File: src/rtl/seg7_pkg.sv
// Shared constants and types for the seven-segment capture block.
// Patterns are active-low, ordered {g,f,e,d,c,b,a}.
package seg7_pkg;

    localparam int unsigned NUM_DIGITS = 4;
    localparam int unsigned SEG_W      = 7;
    localparam int unsigned CODE_W     = 4;

    localparam logic [SEG_W-1:0] SEG7_0     = 7'b1000000;
    localparam logic [SEG_W-1:0] SEG7_1     = 7'b1111001;
    localparam logic [SEG_W-1:0] SEG7_2     = 7'b0100100;
    localparam logic [SEG_W-1:0] SEG7_3     = 7'b0110000;
    localparam logic [SEG_W-1:0] SEG7_4     = 7'b0011001;
    localparam logic [SEG_W-1:0] SEG7_5     = 7'b0010010;
    localparam logic [SEG_W-1:0] SEG7_6     = 7'b0000010;
    localparam logic [SEG_W-1:0] SEG7_7     = 7'b1111000;
    localparam logic [SEG_W-1:0] SEG7_8     = 7'b0000000;
    localparam logic [SEG_W-1:0] SEG7_9     = 7'b0010000;
    localparam logic [SEG_W-1:0] SEG7_A     = 7'b0001000;
    localparam logic [SEG_W-1:0] SEG7_B     = 7'b0000011;
    localparam logic [SEG_W-1:0] SEG7_C     = 7'b1000110;
    localparam logic [SEG_W-1:0] SEG7_D     = 7'b0100001;
    localparam logic [SEG_W-1:0] SEG7_E     = 7'b0000110;
    localparam logic [SEG_W-1:0] SEG7_F     = 7'b0001110;
    localparam logic [SEG_W-1:0] SEG7_BLANK = 7'h7F;

    localparam logic [CODE_W-1:0] SEG7_ERR_CODE = 4'hF;

    typedef enum logic [1:0] {
        ST_IDLE     = 2'd0,
        ST_SETTLING = 2'd1,
        ST_HELD     = 2'd2
    } cap_state_e;

    // One synchronized sample of the display bus.
    typedef struct packed {
        logic [NUM_DIGITS-1:0] an;
        logic [SEG_W-1:0]      seg;
    } bus_sample_t;

    function automatic logic is_onehot(input logic [NUM_DIGITS-1:0] v);
        return (v != 4'h0) && ((v & (v - 4'h1)) == 4'h0);
    endfunction

    function automatic logic [1:0] onehot_to_idx(input logic [NUM_DIGITS-1:0] v);
        logic [1:0] idx;
        idx = 2'd0;
        if (v[1]) idx = 2'd1;
        if (v[2]) idx = 2'd2;
        if (v[3]) idx = 2'd3;
        return idx;
    endfunction

endpackage

File: src/rtl/seg7_pattern_decode.sv
// Combinational segment-pattern to hex-code decoder.
// SEG7_CAPTURE_HEX_EN adds recognition of the A..F glyphs.
module seg7_pattern_decode
    import seg7_pkg::*;
(
    input  logic [SEG_W-1:0]  i_pattern,
    output logic [CODE_W-1:0] o_code_c,
    output logic              o_valid_c
);

`ifdef SEG7_CAPTURE_HEX_EN
    localparam bit HEX_EN = 1'b1;
`else
    localparam bit HEX_EN = 1'b0;
`endif

    // Hex glyphs decode to themselves only when enabled, else to the error code.
    always_comb begin
        o_code_c  = SEG7_ERR_CODE;
        o_valid_c = 1'b0;
        case (i_pattern)
            SEG7_0: begin o_code_c = 4'h0; o_valid_c = 1'b1; end
            SEG7_1: begin o_code_c = 4'h1; o_valid_c = 1'b1; end
            SEG7_2: begin o_code_c = 4'h2; o_valid_c = 1'b1; end
            SEG7_3: begin o_code_c = 4'h3; o_valid_c = 1'b1; end
            SEG7_4: begin o_code_c = 4'h4; o_valid_c = 1'b1; end
            SEG7_5: begin o_code_c = 4'h5; o_valid_c = 1'b1; end
            SEG7_6: begin o_code_c = 4'h6; o_valid_c = 1'b1; end
            SEG7_7: begin o_code_c = 4'h7; o_valid_c = 1'b1; end
            SEG7_8: begin o_code_c = 4'h8; o_valid_c = 1'b1; end
            SEG7_9: begin o_code_c = 4'h9; o_valid_c = 1'b1; end
            SEG7_A: begin o_code_c = HEX_EN ? 4'hA : SEG7_ERR_CODE; o_valid_c = HEX_EN; end
            SEG7_B: begin o_code_c = HEX_EN ? 4'hB : SEG7_ERR_CODE; o_valid_c = HEX_EN; end
            SEG7_C: begin o_code_c = HEX_EN ? 4'hC : SEG7_ERR_CODE; o_valid_c = HEX_EN; end
            SEG7_D: begin o_code_c = HEX_EN ? 4'hD : SEG7_ERR_CODE; o_valid_c = HEX_EN; end
            SEG7_E: begin o_code_c = HEX_EN ? 4'hE : SEG7_ERR_CODE; o_valid_c = HEX_EN; end
            SEG7_F: begin o_code_c = SEG7_ERR_CODE;               o_valid_c = HEX_EN; end
            default: ;
        endcase
    end

endmodule

File: src/rtl/seven_segment_capture.sv
// Recovers the four digits shown on a multiplexed seven-segment bus.
// Hex glyph recognition is controlled by SEG7_CAPTURE_HEX_EN in the decoder.
module seven_segment_capture
    import seg7_pkg::*;
#(
    parameter int unsigned SETTLE_CYCLES  = 16,
    parameter int unsigned TIMEOUT_CYCLES = 100000
) (
    input  logic                       clk,
    input  logic                       rst_n,
    input  logic [SEG_W-1:0]           seg_in,
    input  logic [NUM_DIGITS-1:0]      an_in,
    output logic [NUM_DIGITS*4-1:0]    digits,
    output logic [NUM_DIGITS-1:0]      digit_err,
    output logic                       frame_valid,
    output logic                       stale
);

    localparam int unsigned SETTLE_W = (SETTLE_CYCLES > 1) ? $clog2(SETTLE_CYCLES) : 1;
    localparam int unsigned STALE_W  = $clog2(TIMEOUT_CYCLES + 1);
    localparam logic [SETTLE_W-1:0] SETTLE_LAST = SETTLE_W'(SETTLE_CYCLES - 1);
    localparam logic [STALE_W-1:0]  STALE_MAX   = STALE_W'(TIMEOUT_CYCLES);

    logic [SEG_W-1:0]          r_seg_s1, r_seg_s2;
    logic [NUM_DIGITS-1:0]     r_an_s1, r_an_s2;
    bus_sample_t               r_hist;
    cap_state_e                r_state;
    logic [SETTLE_W-1:0]       r_settle_cnt;
    logic [NUM_DIGITS*4-1:0]   r_store, r_digits;
    logic [NUM_DIGITS-1:0]     r_err, r_digit_err, r_seen;
    logic                      r_done_pend, r_frame_valid, r_stale;
    logic [STALE_W-1:0]        r_stale_cnt;

    bus_sample_t               w_cur;
    logic                      w_changed, w_onehot, w_capture, w_code_valid;
    logic [1:0]                w_idx;
    logic [CODE_W-1:0]         w_code;
    logic [NUM_DIGITS-1:0]     w_seen_base, w_seen_next;

    assign w_cur       = {r_an_s2, r_seg_s2};
    assign w_changed   = (w_cur != r_hist);
    assign w_onehot    = is_onehot(r_an_s2);
    assign w_idx       = onehot_to_idx(r_an_s2);
    assign w_capture   = (r_state == ST_SETTLING) && !w_changed && (r_settle_cnt == SETTLE_LAST);
    assign w_seen_base = r_done_pend ? 4'h0 : r_seen;
    assign w_seen_next = w_capture ? (w_seen_base | r_an_s2) : w_seen_base;

    seg7_pattern_decode u_decode (
        .i_pattern (r_seg_s2),
        .o_code_c  (w_code),
        .o_valid_c (w_code_valid)
    );

    // Two-flop synchronizer plus one-cycle history for change detection.
    always_ff @(posedge clk or negedge rst_n) begin
        if (!rst_n) begin
            r_seg_s1 <= SEG7_BLANK;
            r_seg_s2 <= SEG7_BLANK;
            r_an_s1  <= '0;
            r_an_s2  <= '0;
            r_hist   <= {4'h0, SEG7_BLANK};
        end else begin
            r_seg_s1 <= seg_in;
            r_seg_s2 <= r_seg_s1;
            r_an_s1  <= an_in;
            r_an_s2  <= r_an_s1;
            r_hist   <= w_cur;
        end
    end

    // Dwell tracker: one capture per stable one-hot dwell.
    always_ff @(posedge clk or negedge rst_n) begin
        if (!rst_n) begin
            r_state      <= ST_IDLE;
            r_settle_cnt <= '0;
        end else begin
            case (r_state)
                ST_IDLE: begin
                    r_settle_cnt <= '0;
                    if (w_onehot) r_state <= ST_SETTLING;
                end
                ST_SETTLING: begin
                    if (w_changed) begin
                        r_settle_cnt <= '0;
                        if (!w_onehot) r_state <= ST_IDLE;
                    end else if (r_settle_cnt == SETTLE_LAST) begin
                        r_settle_cnt <= '0;
                        r_state      <= ST_HELD;
                    end else begin
                        r_settle_cnt <= r_settle_cnt + SETTLE_W'(1);
                    end
                end
                ST_HELD: begin
                    if (w_changed) begin
                        r_settle_cnt <= '0;
                        r_state      <= w_onehot ? ST_SETTLING : ST_IDLE;
                    end
                end
                default: begin
                    r_settle_cnt <= '0;
                    r_state      <= ST_IDLE;
                end
            endcase
        end
    end

    // Per-digit store; a completed frame is published one cycle later.
    always_ff @(posedge clk or negedge rst_n) begin
        if (!rst_n) begin
            r_store       <= '0;
            r_err         <= '0;
            r_seen        <= '0;
            r_done_pend   <= 1'b0;
            r_digits      <= '0;
            r_digit_err   <= '0;
            r_frame_valid <= 1'b0;
        end else begin
            if (w_capture) begin
                r_store[{w_idx, 2'b00} +: 4] <= w_code;
                r_err[w_idx]                 <= ~w_code_valid;
            end
            r_seen        <= w_seen_next;
            r_done_pend   <= w_capture && (w_seen_next == 4'hF);
            r_frame_valid <= r_done_pend;
            if (r_done_pend) begin
                r_digits    <= r_store;
                r_digit_err <= r_err;
            end
        end
    end

    // Saturating cycles-since-capture counter.
    always_ff @(posedge clk or negedge rst_n) begin
        if (!rst_n) begin
            r_stale_cnt <= '0;
            r_stale     <= 1'b0;
        end else if (w_capture) begin
            r_stale_cnt <= '0;
            r_stale     <= 1'b0;
        end else if (r_stale_cnt != STALE_MAX) begin
            r_stale_cnt <= r_stale_cnt + STALE_W'(1);
            r_stale     <= ((r_stale_cnt + STALE_W'(1)) >= STALE_MAX);
        end
    end

    assign digits      = r_digits;
    assign digit_err   = r_digit_err;
    assign frame_valid = r_frame_valid;
    assign stale       = r_stale;

endmodule

File: config.mk
export PLATFORM = ihp-sg13g2
export DESIGN_NAME = seven_segment_capture
export DESIGN_NICKNAME = d
export VERILOG_FILES = /design/src/rtl/seg7_pkg.sv /design/src/rtl/seg7_pattern_decode.sv /design/src/rtl/seven_segment_capture.sv
export SDC_FILE = /design/constraint.sdc
export NUM_CORES = 1
export LEC_CHECK = 0
export ABC_AREA = 1
export ABC_CLOCK_PERIOD_IN_PS = 1400
export BUFFER_PORTS_ARGS = -buffer_cell sg13g2_buf_2
export CAP_MARGIN = 10
export CORE_MARGIN = 20
export CORE_UTILIZATION = 52
export DETAILED_ROUTE_END_ITERATION = 12
export PLACE_DENSITY_LB_ADDON = 0.3
export SETUP_SLACK_MARGIN = 0.3
export SYNTH_ARGS = -nofsm -noshare
export SYNTH_HDL_FRONTEND = slang
export SYNTH_SLANG_ARGS = --single-unit
File: constraint.sdc
create_clock -name clk -period 1.4 [get_ports clk]
set_input_delay 0.07 -clock clk [delete_from_list [all_inputs] [get_ports clk]]
set_output_delay 0.07 -clock clk [all_outputs]
set_load 0.01 [all_outputs]
==> results.md, run 1 <==
* Proportion of power drawn by the clock network at 0.280
* Worst-Skew Late Latency at around 0.34 ns
* Switch share at 0.147
* Cell taking the most area after synthesis: sg13g2_dfrbpq_1
* Inserted tap cell count at 0
* Transition time at the pin with the least slew margin at between 0.2 and 0.25 ns
* LEAKAGE at about 0.35 uW
* Yosys warns at 1
* Critical path fanouts, max at 2
* Crit. End Element: register
* Max-fanout violation count at 1
* Flop pwr share at 0.684
* Cells taking the most area after synthesis: sg13g2_dfrbpq_1 67%, sg13g2_mux2_1 4.8%, sg13g2_nand2_1 4.5%
* Clock-pin slew on the worst setup and hold paths at around 0.04 ns
* Pre-CTS setup slack at -0.0615 ns
* Sink count of the clock tree at 103
* Final HPWL from detailed placement at 7790 um
* Hold Worst Slack at ~0.19 ns
* Wl on Metal2 at around 6300 um
* Net count, final at approximately 530
* Count of antenna-violating nets left after detailed routing at 0
* Origin of the critical flop-to-flop path: r_stale_cnt[1]$_DFFE_PN0P_
* Top Ports at 35
* Fin worst setup slack at -0.0894 ns
* Crit Reg-Reg Endpoint: stale$_DFFE_PN0P_
* Ant. Diodes at 0
* Min Clock Period, post-route at about 1.5 ns
* Required time at the worst-slack endpoint at between 1.5 and 2 ns
* Utilization after layout at 0.687
* Buffers from clock root to sink, at most at 2
* Initial antenna violation count at 0
* Count of endpoints failing setup in the final report at 6
* Post-layout power at 5890 uW
* Internal power at ~5000 uW
* Cell type of the slowest stage on the worst timing path: sg13g2_nand4_1
* GRT overflow at 0
* Maximum clock rate at around 0.67 GHz
* Die width at between 150 and 200 um
* Area added between synthesis and finish at 28.2%
* Vias in the first global route at 3091
* DR iter-0 viols at 171
* Min-delay worst type: in -> reg
* Overall die area at ~26000 um2
* Outcome: finished with violations
* Worst Skew at between 0.005 and 0.006 ns
* Count of buffers from port buffering at 34
* Routed length per instance at ~22 um
* Core Footprint at approximately 14000 um2
* Syn Inst Count at ~380
* Metal4 wire length at approximately 270 um
* Share of Yosys cell area claimed by the top area cell type at 0.667
* Worst setup path startpoint: r_stale_cnt[1]$_DFFE_PN0P_
* Syn Area/Cell at 20.2 um2
* Post-route fraction of the period consumed by the critical path at 1.06
* Largest stage delay, worst path at approximately 0.21 ns
* Average vias per placed instance at about 5.7
* H-tree depth at 4
* Synthesis-stage register bit count at 103
* Global placer's final weighted congestion at 0.492
* Count of max-cap constraint violations at 0
* Setup crit start kind: register
* Wire length of the first global-routing pass at ~19000 um
* Routed WL at around 12000 um
* Critical path destination: stale$_DFFE_PN0P_
* Worst reg-to-reg path cell count at 13
* Total count of max-transition violations in the final report at 0
* Combinational cell fraction of total power at 0.036
* TritonCTS Buffers at 17
* Net switching component of the power at 868 uW
* Setup repair after global routing missed its margin: true
* Flop2flop setup slack at -0.09 ns
* Worst EP arrival at 1.72 ns
* Sequential fraction of the synthesis area at 0.667
* Cell area after synthesis at ~7600 um2
* 1st-pass router iterations at 4
* TritonCTS clock tree: built
* Vias at between 3000 and 4000
* Metal3 Routed Length at between 4000 and 5000 um
* Fraction of layout instances using a drive strength above 1 at 0.315
* Tightest slew margin relative to the limit at 0.906
* Crit Path Class: reg -> reg
* DR DRC count at 0
* Hold Vio Cnt, Final at 0
* Power per standard cell area at ~600 nW/um2
* Vertical die dimension at around 160 um
* Largest net degree at the start of global routing at 17
* Cells traversed along the worst timing path: nand2_2, nor2b_2, nand4_1, nor3_2, buf_1, nand4_1, xnor2_1, nor2_2, nand2_1, nor2_1, nor2b_1, nand2_1, nand2_1
* Peak supply drop at around 10 mV
* Accumulated negative setup slack at -0.282 ns
* Site Rows at 31
* Net count after synthesis at 388
* CP dominant cell by count: sg13g2_nand2_1
* CTS root buf: sg13g2_buf_4
* Initial core utilization at 0.536
* Violated checks: max-fanout violations, negative setup slack
* Number of library cell types mapped by synthesis at 26
* Global routing usage summed across all routing layers at 0.0618
-- cell usage after synthesis --
library cell	n
sg13g2_a221oi_1	1
sg13g2_nand2_1	47
sg13g2_xor2_1	1
sg13g2_and3_1	3
sg13g2_nand2b_1	1
sg13g2_nor3_1	10
sg13g2_nand3b_1	3
sg13g2_and2_1	3
sg13g2_nand4_1	8
sg13g2_inv_1	39
sg13g2_nand2_2	1
sg13g2_nor2b_2	1
sg13g2_mux2_1	20
sg13g2_nand3_1	9
sg13g2_nor4_1	3
sg13g2_a21o_1	1
sg13g2_buf_2	1
sg13g2_dfrbpq_1	103
sg13g2_nor2_1	43
sg13g2_o21ai_1	18
sg13g2_buf_1	4
sg13g2_a21oi_1	26
sg13g2_nor2b_1	7
sg13g2_xnor2_1	16
sg13g2_nor3_2	5
sg13g2_nor2_2	1
-- through the flow --
step                      cells  area, um2
after floorplan             375       7630
after global placement      456       8320
after detailed placement    456       8320
after CTS                   525       9500
after global routing        531       9700
final                       531       9700
-- how the worst min path moves through the flow --
stage	cells past startpoint	start	end	slack (ns)
final	3	seg_in[0]	r_seg_s1[0]$_DFF_PN1_	0.19
after global routing	2	an_in[0]	r_an_s1[0]$_DFF_PN0_	0.16
after CTS	3	seg_in[0]	r_seg_s1[0]$_DFF_PN1_	0.17
after detailed placement	1	an_in[1]	r_an_s1[1]$_DFF_PN0_	0.16
after global placement	1	an_in[0]	r_an_s1[0]$_DFF_PN0_	0.16
after floorplan	0	an_in[0]	r_an_s1[0]$_DFF_PN0_	0.10
-- timing repair --
action / CTS / global route
resized for setup: 59 / 35
setup endpoints to repair: 49 / 49
pin swaps: 17 / 15
setup buffers: 25 / 6
endpoints found under the hold margin: 15 / 0
hold buffers: 12 / 0
-- layout by cell type, fill, tap and decap left out, types with 2 or more instances in the layout --
cell                  instances
sg13g2_nor2b_1                2
sg13g2_buf_4                  3
sg13g2_nand3_1                9
sg13g2_nand4_1                8
sg13g2_buf_2                 50
sg13g2_inv_1                 45
sg13g2_dlygate4sd3_1         12
sg13g2_nor3_2                10
sg13g2_nor2b_2                6
sg13g2_a21oi_2               14
sg13g2_dfrbpq_1              92
sg13g2_and3_1                 3
sg13g2_o21ai_1               18
sg13g2_nor2_1                12
sg13g2_and2_1                 3
sg13g2_nor4_1                 2
sg13g2_dfrbpq_2              11
sg13g2_buf_8                 22
sg13g2_nand2_1               36
sg13g2_mux2_1                20
sg13g2_nor2_2                32
sg13g2_xnor2_1               16
sg13g2_buf_1                 62
sg13g2_nand2_2               12
sg13g2_nor3_1                 5
sg13g2_a21oi_1               12
sg13g2_nand3b_1               3
sg13g2_inv_2                  2
sg13g2_buf_16                 3
-- power groups by stage --
stage	sequential [uW]	combinational [uW]	clock, uW
4_1_cts	4020	200	1680
3_5_place_dp	4060	170	0
5_1_grt	4020	232	1790
2_1_floorplan	4060	77.1	0
3_3_place_gp	4060	160	0
6_report	4030	210	1650
-- flip-flops by register name, indices dropped and copies added, names as in the netlist, 7 cells and up --
signal,count
r_seg_s2,7
digits,16
r_store,16
r_stale_cnt,17
r_hist,11
r_seg_s1,7
-- layer usage --
layer   part of all wire  vias up  track usage
Metal2              0.55     1368        0.160
Metal5           0.00035        -            0
Metal4             0.024        2      0.00141
Metal1                 -     1619            -
Metal3              0.43       55       0.0936
-- cell families (layout without fill, tap and decap cells) --
family	count (synthesis)	in the layout	synth area share
AO/OA/AOI/OAI	46	46	0.0563
XOR/XNOR	17	17	0.0326
buffers and inverters	44	200	0.0331
flip-flops	103	103	0.667
multiplexers	20	20	0.0479
AND/OR/NAND/NOR	145	145	0.163
-- final cells by class --
type	instances	area, um2
fillers	599	4420
inverters	39	221
multi-input cells	228	2570
flip-flops and latches	103	5070
clock inverters	9	49.0
repair buffers	129	1360
clock buffers	23	435
-- critical path, delay by kind of cell (launching register included) --
family,cells,cell delay [ns]
simple gates,11,0.92
flops,1,0.19
xor+xnor,1,0.18
buf+inv,1,0.09
Power figures use the tool's default switching activity.
==> inputs of run 2 (changes only) <==
Settings changed: CORE_ASPECT_RATIO set to 2.
==> run 2 against run 1 <==
Effect of this change: the flow still finishes with violations (max-fanout violations, negative setup slack); die area up 2.3%; final area rose by 4.5%; first-iteration DRC count rose by 11%; clock skew is 0.0033 ns higher; critical endpoint unchanged; clock power increased by 59%; routed wire length up 7.9%; clock-buffer cell count did not move; critical path depth unchanged; hold slack better by 0.0032 ns; fmax increased by 0.28%; sequential cell count did not move.
==> results.md, run 2 (synthesis results as in run 1) <==
* Setup repair after global routing missed its margin: true
* Initial core utilization at 0.536 (about the same)
* Largest net degree at the start of global routing at 17 (unchanged)
* Worst EP arrival at 1.66 ns (-0.06 ns)
* 1st-pass router iterations at 4 (unchanged)
* TritonCTS Buffers at 17 (unchanged)
* Violated checks: max-fanout violations, negative setup slack
* Largest register FFs at 17 (unchanged)
* Fraction of layout instances using a drive strength above 1 at 0.299 (-0.0160)
* Vertical die dimension at 211 um (+31%)
* Required time at the worst-slack endpoint at 1.58 ns (-0.05 ns)
* Wire length of the first global-routing pass at 19200 um (+3.2%)
* Setup crit start kind: register
* Crit. End Element: register
* Buffers from clock root to sink, at most at 2 (unchanged)
* Count of endpoints failing setup in the final report at 4 (-2)
* Vias in the first global route at 2898 (-6.2%)
* GRT overflow at 0 (unchanged)
* Outcome: finished with violations
* Critical path fanouts, max at 4 (+2)
* H-tree depth at 4 (unchanged)
* Post-route fraction of the period consumed by the critical path at 1.06 (-0.00300)
* Inserted tap cell count at 0 (unchanged)
* Commonest non-fill, non-tap cell in the layout: sg13g2_dfrbpq_1
* Worst Skew at 0.00868 ns (+0.00330 ns)
* Worst-Skew Late Latency at 0.30 ns (-0.04 ns)
* Peak supply drop at 11.0 mV (+7.9%)
* Top library cells by usage in the layout, fill and taps aside: 92 x sg13g2_dfrbpq_1, 72 x sg13g2_buf_1, 44 x sg13g2_inv_1, 43 x sg13g2_buf_2, 35 x sg13g2_nand2_1
* Net count, final at 536 (+0.94%)
* Hold Vio Cnt, Final at 0 (unchanged)
* Crit Path Class: reg -> reg
* Min-delay worst type: reg -> reg
* Transition time at the pin with the least slew margin at 0.239 ns (+0.00212 ns)
* Biggest register: r_stale_cnt
* Average vias per placed instance at 5.64 (-1.6%)
* Final HPWL from detailed placement at 8710 um (+12%)
* Power per standard cell area at 677 nW/um2 (+12%)
* Top Ports at 35 (unchanged)
* LEAKAGE at 0.341 uW (-3.5%)
* Ant. Diodes at 0 (unchanged)
* TritonCTS clock tree: built
* Initial antenna violation count at 0 (unchanged)
* Max-fanout violation count at 1 (unchanged)
* Clock-pin slew on the worst setup and hold paths at 0.03 ns (about the same)
* Global placer's final weighted congestion at 0.504 (+2.5%)
* Routed length per instance at 23.2 um (+6.9%)
* Count of max-cap constraint violations at 0 (unchanged)
* Vias at 3022 (-0.72%)
* Cell type of the slowest stage on the worst timing path: sg13g2_dfrbpq_2
* Area after DPL at 8380 um2 (+0.72%)
* DR DRC count at 0 (unchanged)
* Total count of max-transition violations in the final report at 0 (unchanged)
* Tightest slew margin relative to the limit at 0.905 (about the same)
* Maximum clock rate at 0.673 GHz (+0.28%)
* CP dominant cell by count: sg13g2_nor3_2
* Cells traversed along the worst timing path: nand2_2, nor2b_2, nand4_1, nor3_2, nand3_1, nor2_2, nand3_1, buf_4, buf_1, nor3_2, nor3_2, nand2_1, nand2_1
* Routed WL at 12400 um (+7.9%)
* Count of buffers from port buffering at 34 (unchanged)
* Area added between synthesis and finish at 33.9%
* Die width at 125 um (-22%)
* Overall die area at 26400 um2 (+2.3%)
* Min Clock Period, post-route at 1.49 ns (-0.00420 ns)
* Core Footprint at 14100 um2 (about the same)
* DR iter-0 viols at 189 (+11%)
* Fin worst setup slack at -0.0852 ns (+0.00420 ns)
* Post-layout power at 6860 uW (+17%)
* Global routing usage summed across all routing layers at 0.0663 (+0.00451)
* Total non-filler cell area in the finished layout at 10100 um2 (+4.5%)
* CTS root buf: sg13g2_buf_8
* Count of filler cells inserted in the layout at 583 (-2.7%)
* Count of antenna-violating nets left after detailed routing at 0 (unchanged)
* Site Rows at 44 (+42%)
* Sink count of the clock tree at 103 (unchanged)
* Largest stage delay, worst path at 0.19 ns (-0.02 ns)
==> run 2: cell types whose count changed in the layout (fill, tap and decap cells not counted), moves of 2 or more <==
cell            change
sg13g2_buf_8       -15
sg13g2_nor2_1       +4
sg13g2_nor2_2       -4
sg13g2_nor2b_1      +2
sg13g2_buf_1       +10
sg13g2_nor2b_2      -2
sg13g2_buf_16      +17
sg13g2_buf_2        -7
==> run 2: per-stage QoR <==
stage / setup WS [ns] / setup TNS, ns / hold WS (ns) / utilization / std cells
after global placement: 0.00932 / 0 / 0.161 / 0.593 / 459
final: -0.0852 / -0.239 / 0.192 / 0.717 / 536
after global routing: -0.173 / -0.973 / 0.194 / 0.717 / 536
after detailed placement: -0.0946 / -0.237 / 0.161 / 0.593 / 459
after floorplan: -0.0459 / -0.0749 / 0.102 / - / 375
after CTS: -0.0106 / -0.0106 / 0.192 / 0.702 / 526
==> run 2: critical path: cells and delay by family (launching register included) <==
kind	cells	cell delay, ns
buffers and inverters	2	0.19
AND/OR/NAND/NOR	11	1.02
flip-flops	1	0.19
==> run 2: timing repair <==
| item | CTS | global route |
|---|---|---|
| hold endpoints to repair | 12 | 0 |
| hold buffers | 12 | 0 |
| resized for setup | 65 | 22 |
| setup endpoints to repair | 49 | 49 |
| setup buffers | 23 | 10 |
| pin swaps | 16 | 15 |
==> run 2: power breakdown <==
group          internal, uW  switching (uW)
Clock                  1780             840
Sequential             4010            22.3
Combinational          84.1             124
==> run 2: path summary, 6_finish.rpt <==
| path | slack [ns] | to | cells after the start | from |
|---|---|---|---|---|
| max in group asynchronous | 0.52 | r_store[8]$_DFFE_PN0P_ | 5 | rst_n |
| worst max-delay path | -0.09 | stale$_DFFE_PN0P_ | 13 | r_stale_cnt[1]$_DFFE_PN0P_ |
| worst max register to register | -0.09 | stale$_DFFE_PN0P_ | 13 | r_stale_cnt[1]$_DFFE_PN0P_ |
| worst min register to register | 0.19 | r_seg_s2[4]$_DFF_PN1_ | 0 | r_seg_s1[4]$_DFF_PN1_ |
| worst min-delay path | 0.19 | r_seg_s2[4]$_DFF_PN1_ | 0 | r_seg_s1[4]$_DFF_PN1_ |
| min in group asynchronous | 0.35 | r_stale_cnt[8]$_DFFE_PN0P_ | 2 | rst_n |
==> run 2: per-layer routing <==
metal | GRT usage | routed length [um] | vias up
Metal1 | - | - | 1630
Metal5 | 0 | 0 | -
Metal3 | 0.0736 | 4010 | 92
Metal4 | 0.00176 | 805 | 0
Metal2 | 0.207 | 7610 | 1300
==> run 2: area by class of cell <==
cell class / count / area, um2 / area share
multi-input combinational: 228 / 2570 / 0.253
clock buffer: 23 / 793 / 0.0782
inverter: 39 / 230 / 0.0227
clock inverter: 9 / 49.0 / 0.00483
sequential: 103 / 5070 / 0.500
timing repair buffer: 134 / 1430 / 0.141
